==> src/rtl/pc_if.sv <==
// Request/status bundle between the control/branch unit and the program counter.
interface pc_if #(
  parameter int XLEN = 32
);
  logic            stall_i;
  logic            branch_i;
  logic            call_i;
  logic            ret_i;
  logic [XLEN-1:0] branch_target_i;
  logic [XLEN-1:0] pc_o;
  logic            ras_empty_o;
  logic            ras_full_o;
  logic            ras_overflow_o;
  logic            trap_o;

  modport master (
    output stall_i, branch_i, call_i, ret_i, branch_target_i,
    input  pc_o, ras_empty_o, ras_full_o, ras_overflow_o, trap_o
  );

  modport slave (
    input  stall_i, branch_i, call_i, ret_i, branch_target_i,
    output pc_o, ras_empty_o, ras_full_o, ras_overflow_o, trap_o
  );
endinterface

==> src/rtl/pc_unit.sv <==
// Program counter with sequential/stall/branch/call/return and a circular
// return-address stack; misaligned redirects and RAS underflow trap.
module pc_unit #(
  parameter int              XLEN         = 32,
  parameter int              STEP         = 4,
  parameter logic [XLEN-1:0] RESET_VECTOR = '0,
  parameter logic [XLEN-1:0] TRAP_VECTOR  = XLEN'('h100),
  parameter int              RAS_DEPTH    = 4
) (
  input  logic clk,
  input  logic rst,
  pc_if.slave  bus
);
  localparam int SW = $clog2(STEP);
  localparam int PW = $clog2(RAS_DEPTH);
  localparam int CW = PW + 1;

  typedef enum logic {BOOT, RUN} state_t;

  state_t          state_q, state_d;
  logic [XLEN-1:0] pc_q, pc_d;
  logic [PW-1:0]   top_q, top_d;
  logic [CW-1:0]   cnt_q, cnt_d;
  logic            ovf_q, ovf_d;
  logic            trap_q, trap_d;
  logic [XLEN-1:0] ras_q [RAS_DEPTH];

  logic            ras_we;
  logic [PW-1:0]   ras_wa;
  logic [XLEN-1:0] ras_wd;
  logic [XLEN-1:0] tgt;
  logic            redirect;
  logic            empty, full;

  function automatic logic misaligned(input logic [XLEN-1:0] a);
    return |a[SW-1:0];
  endfunction

  assign empty  = (cnt_q == '0);
  assign full   = (cnt_q == CW'(RAS_DEPTH));
  assign ras_wd = pc_q + XLEN'(STEP);

  always_comb begin
    state_d  = state_q;
    pc_d     = pc_q;
    top_d    = top_q;
    cnt_d    = cnt_q;
    ovf_d    = ovf_q;
    trap_d   = 1'b0;
    ras_we   = 1'b0;
    ras_wa   = top_q;
    tgt      = '0;
    redirect = 1'b0;
    case (state_q)
      BOOT: state_d = RUN;
      RUN: begin
        if (!bus.stall_i) begin
          if (bus.ret_i && !bus.call_i && empty) begin
            pc_d   = TRAP_VECTOR;
            trap_d = 1'b1;
          end else if (bus.ret_i && bus.call_i) begin
            // Swap replaces the top in place; on an empty stack it degrades to a push.
            ras_we   = 1'b1;
            tgt      = bus.branch_target_i;
            redirect = 1'b1;
            if (empty) begin
              ras_wa = top_q + 1'b1;
              top_d  = top_q + 1'b1;
              cnt_d  = cnt_q + 1'b1;
            end
          end else if (bus.ret_i) begin
            tgt      = ras_q[top_q];
            redirect = 1'b1;
            top_d    = top_q - 1'b1;
            cnt_d    = cnt_q - 1'b1;
          end else if (bus.call_i) begin
            // When full, top+1 is the oldest slot, so the push overwrites it.
            ras_we   = 1'b1;
            ras_wa   = top_q + 1'b1;
            top_d    = top_q + 1'b1;
            tgt      = bus.branch_target_i;
            redirect = 1'b1;
            if (full) ovf_d = 1'b1;
            else      cnt_d = cnt_q + 1'b1;
          end else if (bus.branch_i) begin
            tgt      = bus.branch_target_i;
            redirect = 1'b1;
          end else begin
            pc_d = pc_q + XLEN'(STEP);
          end
          if (redirect) begin
            if (misaligned(tgt)) begin
              pc_d   = TRAP_VECTOR;
              trap_d = 1'b1;
            end else begin
              pc_d = tgt;
            end
          end
        end
      end
      default: state_d = BOOT;
    endcase
  end

  always_ff @(posedge clk or negedge rst) begin
    if (!rst) begin
      state_q <= BOOT;
      pc_q    <= RESET_VECTOR;
      top_q   <= '0;
      cnt_q   <= '0;
      ovf_q   <= 1'b0;
      trap_q  <= 1'b0;
    end else begin
      state_q <= state_d;
      pc_q    <= pc_d;
      top_q   <= top_d;
      cnt_q   <= cnt_d;
      ovf_q   <= ovf_d;
      trap_q  <= trap_d;
    end
  end

  always_ff @(posedge clk) begin
    if (ras_we) ras_q[ras_wa] <= ras_wd;
  end

  assign bus.pc_o           = pc_q;
  assign bus.ras_empty_o    = empty;
  assign bus.ras_full_o     = full;
  assign bus.ras_overflow_o = ovf_q;
  assign bus.trap_o         = trap_q;
endmodule

==> src/flat_wrapper.sv <==
// flat-port wrapper written by rule: the top's interface ports become plain ports
module pc_unit_flat 
#(
  parameter int              XLEN         = 32,
  parameter int              STEP         = 4,
  parameter logic [XLEN-1:0] RESET_VECTOR = '0,
  parameter logic [XLEN-1:0] TRAP_VECTOR  = XLEN'('h100),
  parameter int              RAS_DEPTH    = 4
)
  (clk, rst, bus_stall_i, bus_branch_i, bus_call_i, bus_ret_i, bus_branch_target_i, bus_pc_o, bus_ras_empty_o, bus_ras_full_o, bus_ras_overflow_o, bus_trap_o);
  pc_if #(.XLEN(XLEN)) bus_i ();
  input  logic clk;
  input  logic rst;
  input wire logic [$bits(bus_i.stall_i)-1:0] bus_stall_i;
  input wire logic [$bits(bus_i.branch_i)-1:0] bus_branch_i;
  input wire logic [$bits(bus_i.call_i)-1:0] bus_call_i;
  input wire logic [$bits(bus_i.ret_i)-1:0] bus_ret_i;
  input wire logic [$bits(bus_i.branch_target_i)-1:0] bus_branch_target_i;
  output wire logic [$bits(bus_i.pc_o)-1:0] bus_pc_o;
  output wire logic [$bits(bus_i.ras_empty_o)-1:0] bus_ras_empty_o;
  output wire logic [$bits(bus_i.ras_full_o)-1:0] bus_ras_full_o;
  output wire logic [$bits(bus_i.ras_overflow_o)-1:0] bus_ras_overflow_o;
  output wire logic [$bits(bus_i.trap_o)-1:0] bus_trap_o;
  assign bus_i.stall_i = bus_stall_i;
  assign bus_i.branch_i = bus_branch_i;
  assign bus_i.call_i = bus_call_i;
  assign bus_i.ret_i = bus_ret_i;
  assign bus_i.branch_target_i = bus_branch_target_i;
  assign bus_pc_o = bus_i.pc_o;
  assign bus_ras_empty_o = bus_i.ras_empty_o;
  assign bus_ras_full_o = bus_i.ras_full_o;
  assign bus_ras_overflow_o = bus_i.ras_overflow_o;
  assign bus_trap_o = bus_i.trap_o;
  pc_unit #(.XLEN(XLEN), .STEP(STEP), .RESET_VECTOR(RESET_VECTOR), .TRAP_VECTOR(TRAP_VECTOR), .RAS_DEPTH(RAS_DEPTH)) u_core (.clk(clk), .rst(rst), .bus(bus_i));
endmodule
==> config.mk <==
export PLATFORM = asap7
export DESIGN_NAME = pc_unit_flat
export DESIGN_NICKNAME = d
export VERILOG_FILES = /design/src/rtl/pc_if.sv /design/src/rtl/pc_unit.sv /design/src/flat_wrapper.sv
export SDC_FILE = /design/constraint.sdc
export NUM_CORES = 1
export LEC_CHECK = 0
export BUFFER_PORTS_ARGS = -buffer_cell BUFx2_ASAP7_75t_R
export CAP_MARGIN = 20
export CORE_MARGIN = 1
export CORE_UTILIZATION = 52
export CORNER = TC
export CTS_BUF_LIST = BUFx4_ASAP7_75t_R BUFx8_ASAP7_75t_R
export CTS_CLUSTER_SIZE = 12
export DETAILED_ROUTE_END_ITERATION = 10
export PLACE_DENSITY = 0.72
export SYNTH_ARGS = -nofsm -noshare
export SYNTH_HDL_FRONTEND = slang
export SYNTH_SLANG_ARGS = --single-unit
==> constraint.sdc <==
# times in ps, capacitances in fF
create_clock -name clk -period 477 [get_ports clk]
set_clock_uncertainty 10 [all_clocks]
set_input_delay 95.4 -clock clk [delete_from_list [all_inputs] [get_ports clk]]
set_output_delay 95.4 -clock clk [all_outputs]
set_load 10 [all_outputs]
==> results.md, run 1 <==
* Max-cap check violation count at 0
* Maximum vdd drop at 5.58 mV
* DRC at 0
* RSZ-0062 raised after global routing: false
* Setup TNS at 0 ps
* Internal cell power at 1280 uW
* Largest family of logic cells by synthesized area: compound AO/OA/AOI/OAI gates
* Floorplan core area at 231 sq um
* Largest cells by area after synthesis: DFFHQNx1, OA21x2, NAND2x1, DFFASRHQNx1, OA211x2
* Max Clock Freq at 2500 MHz
* Critical setup path kind: flop to output pin
* H-tree depth at 4
* Row count at 56
* WP data arrival at 294 ps
* CP max-delay cell: DFFASRHQNx1
* CP Data Required Time at 372 ps
* DIE WIDTH at 17.3 microns
* Root buffer cell: BUFx4
* Syn Area/Cell at 0.132 sq um
* Leading area contributor after synthesis: DFFHQNx1
* Global-route wire length before repair at 3920 microns
* Fin crit share at 0.838
* Clk slew on worst S/H paths at 20 ps
* Sequence of cells on the critical path: NAND3x1 -> INVx2 -> BUFx2
* Via density at 7.59
* Initial core utilization at 0.530
* Critical path buffers and inverters at 2
* Vias at 8565
* Gpl congestion at 0.553
* Post-synthesis xor/xnor area fraction at 0.0306
* Worst setup margin at 77.3 ps
* Worst Tran Pin Value at 182 ps
* 1st-iter DRT viols at 182
* Total length of routed wires at 2520 microns
* Ant diodes at 0
* PortBufs at 71
* # clock sinks at 158
* Critical-path maximum fanout at 8
* Final ANT Viol Nets at 0
* Compound-Gate Fraction of Synth Area at 0.279
* Drt pass-1 iters at 4
* CTS buffer count at 17
* #FFs+latches synth at 158
* Post_cts resized at 0
* Top-area cell type share of the netlist area at 0.286
* Clk Latency, worst-skew pair at 81 ps
* Final Hold Fails at 0
* Hold Buf Count CTS at 0
* Top Ports at 74
* Post-synthesis adder-cell area fraction at 0
* Layout cell share with drive strength beyond 1 at 0.423
* Final Max Tran Viols at 0
* Post-Layout Cell Count at 1128
* Setup crit start kind: flop
* DP Worst Slack at 79.3 ps
* Hold slack at 34.3 ps
* Die area at 301 sq um
* Clock Power Share at 0.155
* Cells after Synth at 926
* HP Class: input port to asynchronous set/reset pin
* Post-DP HPWL at 1630 microns
* Worst stage delay on the critical path at 83 ps
* Critical Path End Type: output pin
* Synth Flop Type: DFFHQNx1
* Sw frac at 0.352
* Outcome: finished, final reports clean
* Vias in the first global route at 7531
* Wire length per cell at 2.23 microns
* Grt total ovfl at 0
* Post-route minimum period at 400 ps
* CP top delay family: flip-flops
* Most common cell in the netlist: NAND2x1
* Layout net count at 1041
* LEAKAGE at 0.104 uW
* Total Routing Usage GR at 0.102
* Largest net degree at the start of global routing at 79
* Mapped cell area at 123 sq um
* Switching power at 692 uW
* Post-synth top cells: NAND2x1, OA21x2, DFFHQNx1, INVx1, BUFx2
* Maximum root-to-sink buffer count at 2
* Relative slew margins at 0.431
* Power per Cell Area at 14700 nW/um^2
* Comb pwr share at 0.426
* Async S/R FF share, synth at 0.241
* Sequential share of power at 0.419
* Die span in y at 17.3 microns
* Post-synthesis simple-gate area fraction at 0.213
* Placed Cells at 1096
* Synth-to-layout area growth at 9.28%
* Seq/Total Area, Yosys at 0.403
* Number of distinct library cells after synthesis at 40
* CTS tree: done
* Synthesis Warnings at 1
* Setup Viol. Count Final at 0
* Post-CTS Setup Bufs at 0
kinds of logic (layout without fill, tap and decap cells):
| family | count (synthesis) | after routing |
|---|---|---|
| DFF | 158 | 158 |
| and+or+nand+nor | 291 | 291 |
| xor gates and xnor gates | 23 | 23 |
| AOI/OAI and AO/OA | 300 | 300 |
| other | 2 | 41 |
| buffers and inverters | 152 | 203 |
worst register-to-register path, stage delays in order (launching register included):
cell and delay (ps):
DFFASRHQNx1 83, NAND3x1 55, INVx2 29, OR3x1 38
AO21x2 56, BUFx6f 47, NAND2x1 31, OA21x2 23
path summary, 6_finish.rpt:
kind / slack (ps) / startpoint / cells past startpoint / to
worst max-delay path: 77 / u_core.cnt_q[0] / 3 / bus_ras_empty_o
worst min-delay path: 34 / rst / 1 / u_core.bus.pc_o[4]
worst max register to register: 91 / u_core.cnt_q[0] / 7 / u_core.ras_q[1][18]
worst min register to register: 45 / u_core.bus.ras_overflow_o / 1 / u_core.bus.ras_overflow_o
max in group asynchronous: 377 / rst / 1 / u_core.bus.pc_o[20]
min in group clk: 45 / u_core.bus.ras_overflow_o / 1 / u_core.bus.ras_overflow_o
cell type report:
cell class	instances	area, sq um
Sequential cell	158	49.4
Tap cell	112	3.27
Timing Repair Buffer	90	7.19
Tie cell	41	1.79
Inverter	81	3.56
Multi-Input combinational cell	614	64.0
Clock inverter	11	1.24
Fill cell	1240	97.2
Clock buffer	21	3.46
metal layers:
layer  track usage  wire length, microns
M5          0.0236                    54
M2           0.252                  1030
M6               0                     0
M7               0                     0
M4          0.0244                   235
M3           0.198                  1190
stage by stage:
stage / utilization / power [uW] / area [sq um]
2_1_floorplan: - / 1590 / 124
3_3_place_gp: 0.559 / 1670 / 129
5_1_grt: 0.579 / 2030 / 134
6_report: 0.579 / 1970 / 134
3_5_place_dp: 0.559 / 1670 / 129
4_1_cts: 0.579 / 1970 / 134
flip-flops by register name (all words and copies together), names as in the netlist:
register,flops
u_core.bus.ras_overflow_o,1
u_core.ras_q,120
u_core.cnt_q,3
u_core.bus.trap_o,1
u_core.top_q,2
u_core.state_q,1
u_core.bus.pc_o,30
layout by cell type (no fill, tap or decap), drive strengths merged, types with 2 or more instances in the layout:
cell	instances
NOR2	10
OR4	15
AND2	31
NAND2	169
AO32	3
INV	91
OA21	149
OA31	4
AND4	3
OAI21	26
TIEHI	39
OA22	7
AO222	9
DFFASRHQN	38
AND3	14
OR2	25
XNOR2	22
AO21	19
OA211	57
OR3	18
AOI21	2
TIELO	2
DFFHQN	120
BUF	111
OR5	4
AO221	20
AO22	2
power by group through the flow:
| stage | registers (uW) | logic (uW) | clock network [uW] |
|---|---|---|---|
| floorplan | 820 | 768 | 0 |
| global route | 834 | 877 | 320 |
| global placement | 837 | 831 | 0 |
| finish | 823 | 838 | 305 |
| detailed placement | 836 | 836 | 0 |
| CTS | 824 | 840 | 308 |
Note: power is estimated with default switching activity, not from simulation.
==> run 2: changes to the inputs <==
--- a/config.mk
+++ b/config.mk
@@ -5,6 +5,7 @@
 export SDC_FILE = /design/constraint.sdc
 export NUM_CORES = 1
 export LEC_CHECK = 0
+export ABC_AREA = 1
 export BUFFER_PORTS_ARGS = -buffer_cell BUFx2_ASAP7_75t_R
 export CAP_MARGIN = 20
 export CORE_MARGIN = 1
==> constraint.sdc (replaced) <==
# times in ps, capacitances in fF
create_clock -name clk -period 410 [get_ports clk]
set_clock_uncertainty 10 [all_clocks]
set_input_delay 82 -clock clk [delete_from_list [all_inputs] [get_ports clk]]
set_output_delay 82 -clock clk [all_outputs]
set_load 10 [all_outputs]
==> run 2 against run 1 <==
Effect of this change: via count up 21%; sequential power up 5.8%; critical path depth up 4; clock power up 24%; largest cell class unchanged; critical endpoint is now u_core.ras_q[1][29]; global-route usage up 1.0 points.
==> results.md, run 2 <==
* Outcome: finished, final reports clean
* LEAKAGE at 0.118 uW
* Relative slew margins at 0.403
* Async S/R FF share, synth at 0.241
* CP Data Required Time at 465 ps
* Die span in y at 18.9 microns
* DRC at 0
* Fill cells at 1570
* Top Ports at 74
* DIE WIDTH at 18.9 microns
* CTS buffer count at 17
* WP data arrival at 430 ps
* Reg-to-reg slack, setup at 34 ps
* Vias at 10400
* Setup crit start kind: flop
* Top reg by flops: u_core.ras_q
* Most frequent cells in the layout: OAI21x1, INVx1, AOI21x1
* Syn Area/Cell at 0.125 sq um
* Mapped cell area at 149 sq um
* Wire length per cell at 2.29 microns
* M4 Wirelength at 266 microns
* H-tree depth at 4
* FF-to-FF Start: u_core.cnt_q[1]
* Final ANT Viol Nets at 0
* RSZ-0062 raised after global routing: false
* Total Routing Usage GR at 0.112
* Multi-input logic area at 84.7 sq um
* Floorplan core area at 282 sq um
* Post-DP HPWL at 2380 microns
* Critical setup path kind: flop to flop
* Worst reg2reg path endpoint: u_core.ras_q[1][29]
* Max FFs per register at 120
* Largest cells by area after synthesis: DFFHQNx1, OAI21x1, AOI21x1, DFFASRHQNx1, NOR2x1
* Die area at 358 sq um
* Commonest non-fill, non-tap cell in the layout: OAI21x1
* Via density at 7.36
* Maximum root-to-sink buffer count at 2
* Placed Cells at 1376
* Synth Flop Type: DFFHQNx1
* Post_cts resized at 0
* Drt pass-1 iters at 4
* Vias in the first global route at 9290
* Maximum vdd drop at 6.21 mV
* Register area at 49.4 sq um
* Post-Layout Cell Count at 1408
* Fin crit share at 0.916
* Grt total ovfl at 0
* Hold Buf Count CTS at 0
* Ant diodes at 0
* Cells after Synth at 1190
* Setup Viol. Count Final at 0
* Total length of routed wires at 3230 microns
* Clk slew on worst S/H paths at 22 ps
* Critical-path maximum fanout at 42
* Max Clock Freq at 2660 MHz
* Seq/Total Area, Yosys at 0.332
* PortBufs at 71
* Post-CTS Setup Bufs at 0
* Number of distinct library cells after synthesis at 34
* Setup TNS at 0 ps
* Critical Path End Type: flop
* Layout net count at 1309
* Global-route wire length before repair at 5040 microns
* Max-cap check violation count at 0
* Final Max Tran Viols at 0
* Leading area contributor after synthesis: DFFHQNx1
* Top Layer Used: M5
* #FFs+latches synth at 158
* Post-route minimum period at 376 ps
* Most common cell in the netlist: OAI21x1
* Worst Tran Pin Value at 191 ps
* Synthesis Warnings at 1
* 1st-iter DRT viols at 170
* Wire length on M2 at 1240 microns
* Clk Latency, worst-skew pair at 82 ps
* Largest net degree at the start of global routing at 55
* Routed wl M3 at 1650 microns
* Row count at 62
* FF-to-FF path depth at 7
* Power per Cell Area at 14000 nW/um^2
* Top-area cell type share of the netlist area at 0.235
* Synth-to-layout area growth at 9.20%
* Layout cell share with drive strength beyond 1 at 0.164
* Root buffer cell: BUFx4
* Final Hold Fails at 0
* Post-synth top cells: OAI21x1, INVx1, AOI21x1, DFFHQNx1, NOR2x1
* CTS tree: done
* Initial core utilization at 0.528
* HP Class: input port to asynchronous set/reset pin
* Gpl congestion at 0.575
* # clock sinks at 158
[run 2: worst max path at each step]
stage / slack (ps) / end / startpoint
after detailed placement: 43 / u_core.bus.pc_o[19] / bus_call_i
after global placement: 48 / u_core.bus.pc_o[19] / bus_call_i
after CTS: 34 / bus_ras_empty_o / u_core.cnt_q[1]
after global routing: 21 / u_core.ras_q[1][29] / u_core.cnt_q[1]
final: 34 / u_core.ras_q[1][29] / u_core.cnt_q[1]
after floorplan: 76 / u_core.ras_q[0][11] / bus_ret_i
[run 2: per-stage QoR]
stage	utilization	hold WS, ps	setup WS [ps]	power, uW	instance area, sq um
after floorplan	-	39.5	75.5	1810	151
final	0.576	17.0	34.4	2280	163
after global placement	0.554	40.7	47.5	1920	156
after detailed placement	0.554	41.2	43.1	1930	156
after global routing	0.576	18.6	20.6	2360	163
after CTS	0.576	20.0	34.1	2290	163
[run 2: kinds of logic after synthesis]
logic type,count (synthesis),share of synthesized area
other,2,0.000588
XOR/XNOR,21,0.0226
AO/OA/AOI/OAI,438,0.338
AND/OR/NAND/NOR,306,0.208
buffers and inverters,265,0.0985
flip-flops,158,0.332
[run 2: layer usage]
layer	GRT usage	up-vias
M3	0.234	522
M2	0.265	5815
M1	-	3963
M7	0	-
M6	0	0
M5	0.0218	0
M4	0.0202	66
[run 2: report_power, final]
part / internal (uW) / switching, uW / total (uW)
logic: 358 / 678 / 1040
registers: 754 / 118 / 871
clock network: 163 / 214 / 377
[run 2: cell type report]
type                    count  share of cell area
clock inverters            15              0.0211
flip-flops and latches    158               0.304
tie cells                  41              0.0110
well taps                 124              0.0222
inverters                 186              0.0510
multi-input cells         765               0.521
clock buffers              17              0.0178
repair buffers            102              0.0517
[run 2: worst max-delay path: stages (launching register included)]
cell and delay [ps]:
DFFASRHQNx1 84, NAND2x1 29, OAI21x1 45, AOI21x1 30
NAND3x2 39, BUFx6f 53, AOI21x1 27, AOI21x1 17
==> run 3: changes to the inputs <==
--- a/config.mk
+++ b/config.mk
@@ -14,7 +14,7 @@
 export CTS_BUF_LIST = BUFx4_ASAP7_75t_R BUFx8_ASAP7_75t_R
 export CTS_CLUSTER_SIZE = 12
 export DETAILED_ROUTE_END_ITERATION = 10
-export PLACE_DENSITY = 0.72
+export PLACE_DENSITY_LB_ADDON = 0.15
 export SYNTH_ARGS = -nofsm -noshare
 export SYNTH_HDL_FRONTEND = slang
 export SYNTH_SLANG_ARGS = --single-unit
==> run 3 against run 2 <==
Effect of this change: worst setup slack improved by 13 ps; die area did not move; sequential power barely moved; first-iteration DRC count decreased by 6.5%; non-clock buffer count is 6 higher; via count decreased by 1.4%; clock power down 2%; combinational power about the same; global-route usage is 0.18 points higher; largest cell class unchanged; highest routed layer unchanged.
==> results.md, run 3 (synthesis results as in run 2) <==
* Outcome: finished, final reports clean
* Global-route wire length before repair at 5050 microns
* HP Class: input port to asynchronous set/reset pin
* Maximum vdd drop at 4.47 mV
* Max FFs per register at 120
* Largest net degree at the start of global routing at 52
* Relative slew margins at 0.415
* Wire length per cell at 2.32 microns
* Top Ports at 74
* CP startpoint: u_core.cnt_q[1]
* Maximum root-to-sink buffer count at 2
* CTS buffer count at 17
* Grt total ovfl at 0
* LEAKAGE at 0.118 uW
* Root buffer cell: BUFx4
* Gpl congestion at 0.583
* Initial core utilization at 0.528
* Max Clock Freq at 2760 MHz
* RSZ-0062 raised after global routing: false
* DIE WIDTH at 18.9 microns
* Top reg by flops: u_core.ras_q
* Floorplan core area at 282 sq um
* 1st-iter DRT viols at 159
* Vias in the first global route at 9168
* Post_cts resized at 0
* Clk slew on worst S/H paths at 21 ps
* Drt pass-1 iters at 6
* Row count at 62
* Final Max Tran Viols at 0
* Placed Instance Area at 157 sq um
* Post-layout util at 0.575
* Hold Buf Count CTS at 0
* Clk Latency, worst-skew pair at 82 ps
* Power per Cell Area at 14100 nW/um^2
* Ant diodes at 0
* Final ANT Viol Nets at 0
* Layout cell share with drive strength beyond 1 at 0.167
* CP Data Required Time at 318 ps
* Critical-path maximum fanout at 4
* WP data arrival at 270 ps
* Total length of routed wires at 3280 microns
* Sequential share of power at 0.381
* Worst setup endpoint: bus_ras_empty_o
* Fin area at 162 sq um
* Clock Power Share at 0.162
* Commonest non-fill, non-tap cell in the layout: OAI21x1
* CTS tree: done
* Most frequent cells in the layout: OAI21x1, INVx1, AOI21x1
* Critical setup path kind: flop to output pin
* Setup crit start kind: flop
* Sw frac at 0.438
* Critical Path End Type: output pin
* Comb pwr share at 0.457
* Synth-to-layout area growth at 8.91%
* # clock sinks at 158
* Final Hold Fails at 0
* Total Routing Usage GR at 0.113
* H-tree depth at 4
* Post-route minimum period at 362 ps
* Worst Tran Pin Value at 187 ps
* Layout net count at 1315
* Fin crit share at 0.883
* Setup TNS at 0 ps
* Worst reg2reg path endpoint: u_core.ras_q[1][30]
* Switching power at 1000 uW
* Max-cap check violation count at 0
* DRC at 0
* Via density at 7.23
* Internal cell power at 1280 uW
* Vias at 10200
* FF-to-FF path depth at 7
* Setup Viol. Count Final at 0
* Post-DP HPWL at 2410 microns
* FF-to-FF Start: u_core.cnt_q[2]
* Die area at 358 sq um
* PortBufs at 71
* Post-CTS Setup Bufs at 0
* Reg-to-reg slack, setup at 48 ps
* Die span in y at 18.9 microns
run 3: cell count changes in the layout (fill, tap and decap cells not counted):
cell and delta:
BUFx3 +6, BUFx4 +1, CKINVDCx5p33 -2, CKINVDCx6p67 -2, INVx5 +4, INVx6 -1
run 3: worst max-delay path, cell delays in order, from the launching register on:
cell         delay [ps]
DFFASRHQNx1          66
BUFx3                30
NAND3x1              34
INVx1                18
BUFx2                39
run 3: layout make-up:
cell class	instances	area [sq um]
inverters	186	8.30
fillers	1530	120
tie cells	41	1.79
flip-flops and latches	158	49.4
multi-input cells	765	84.7
repair buffers	108	8.94
clock buffers	18	3.00
well taps	124	3.62
clock inverters	14	2.38
run 3: power by group through the flow:
stage,Sequential (uW),Combinational (uW),Clock [uW]
after floorplan,869,940,0
after global placement,886,1040,0
after detailed placement,888,1050,0
after CTS,869,1050,371
after global routing,880,1100,386
final,869,1040,371
run 3: how the worst min path moves through the flow:
stage / startpoint / end / slack, ps / cells after the start
floorplan: u_core.ras_q[1][10] / u_core.ras_q[1][10] / 39 / 1
global placement: u_core.ras_q[1][2] / u_core.ras_q[1][2] / 41 / 1
detailed placement: u_core.ras_q[1][6] / u_core.ras_q[1][6] / 41 / 1
CTS: rst / u_core.bus.pc_o[20] / 22 / 1
global route: rst / u_core.bus.pc_o[20] / 19 / 1
finish: rst / u_core.bus.pc_o[20] / 18 / 1
run 3: metal layers:
layer,wire length [microns],part of all wire,global-route usage
M2,1230,0.37,0.257
M3,1750,0.53,0.248
M4,241,0.073,0.0206
M5,59,0.018,0.0211
M6,0,0,0
M7,0,0,0
run 3: metrics by stage:
stage / power, uW / instances / hold WS (ps) / worst slack (ps)
final: 2280 / 1414 / 17.5 / 47.9
after global routing: 2360 / 1414 / 19.0 / 37.2
after CTS: 2290 / 1414 / 21.6 / 45.3
after detailed placement: 1930 / 1382 / 41.1 / 36.6
after global placement: 1920 / 1382 / 40.6 / 39.5
after floorplan: 1810 / 1229 / 39.5 / 75.5
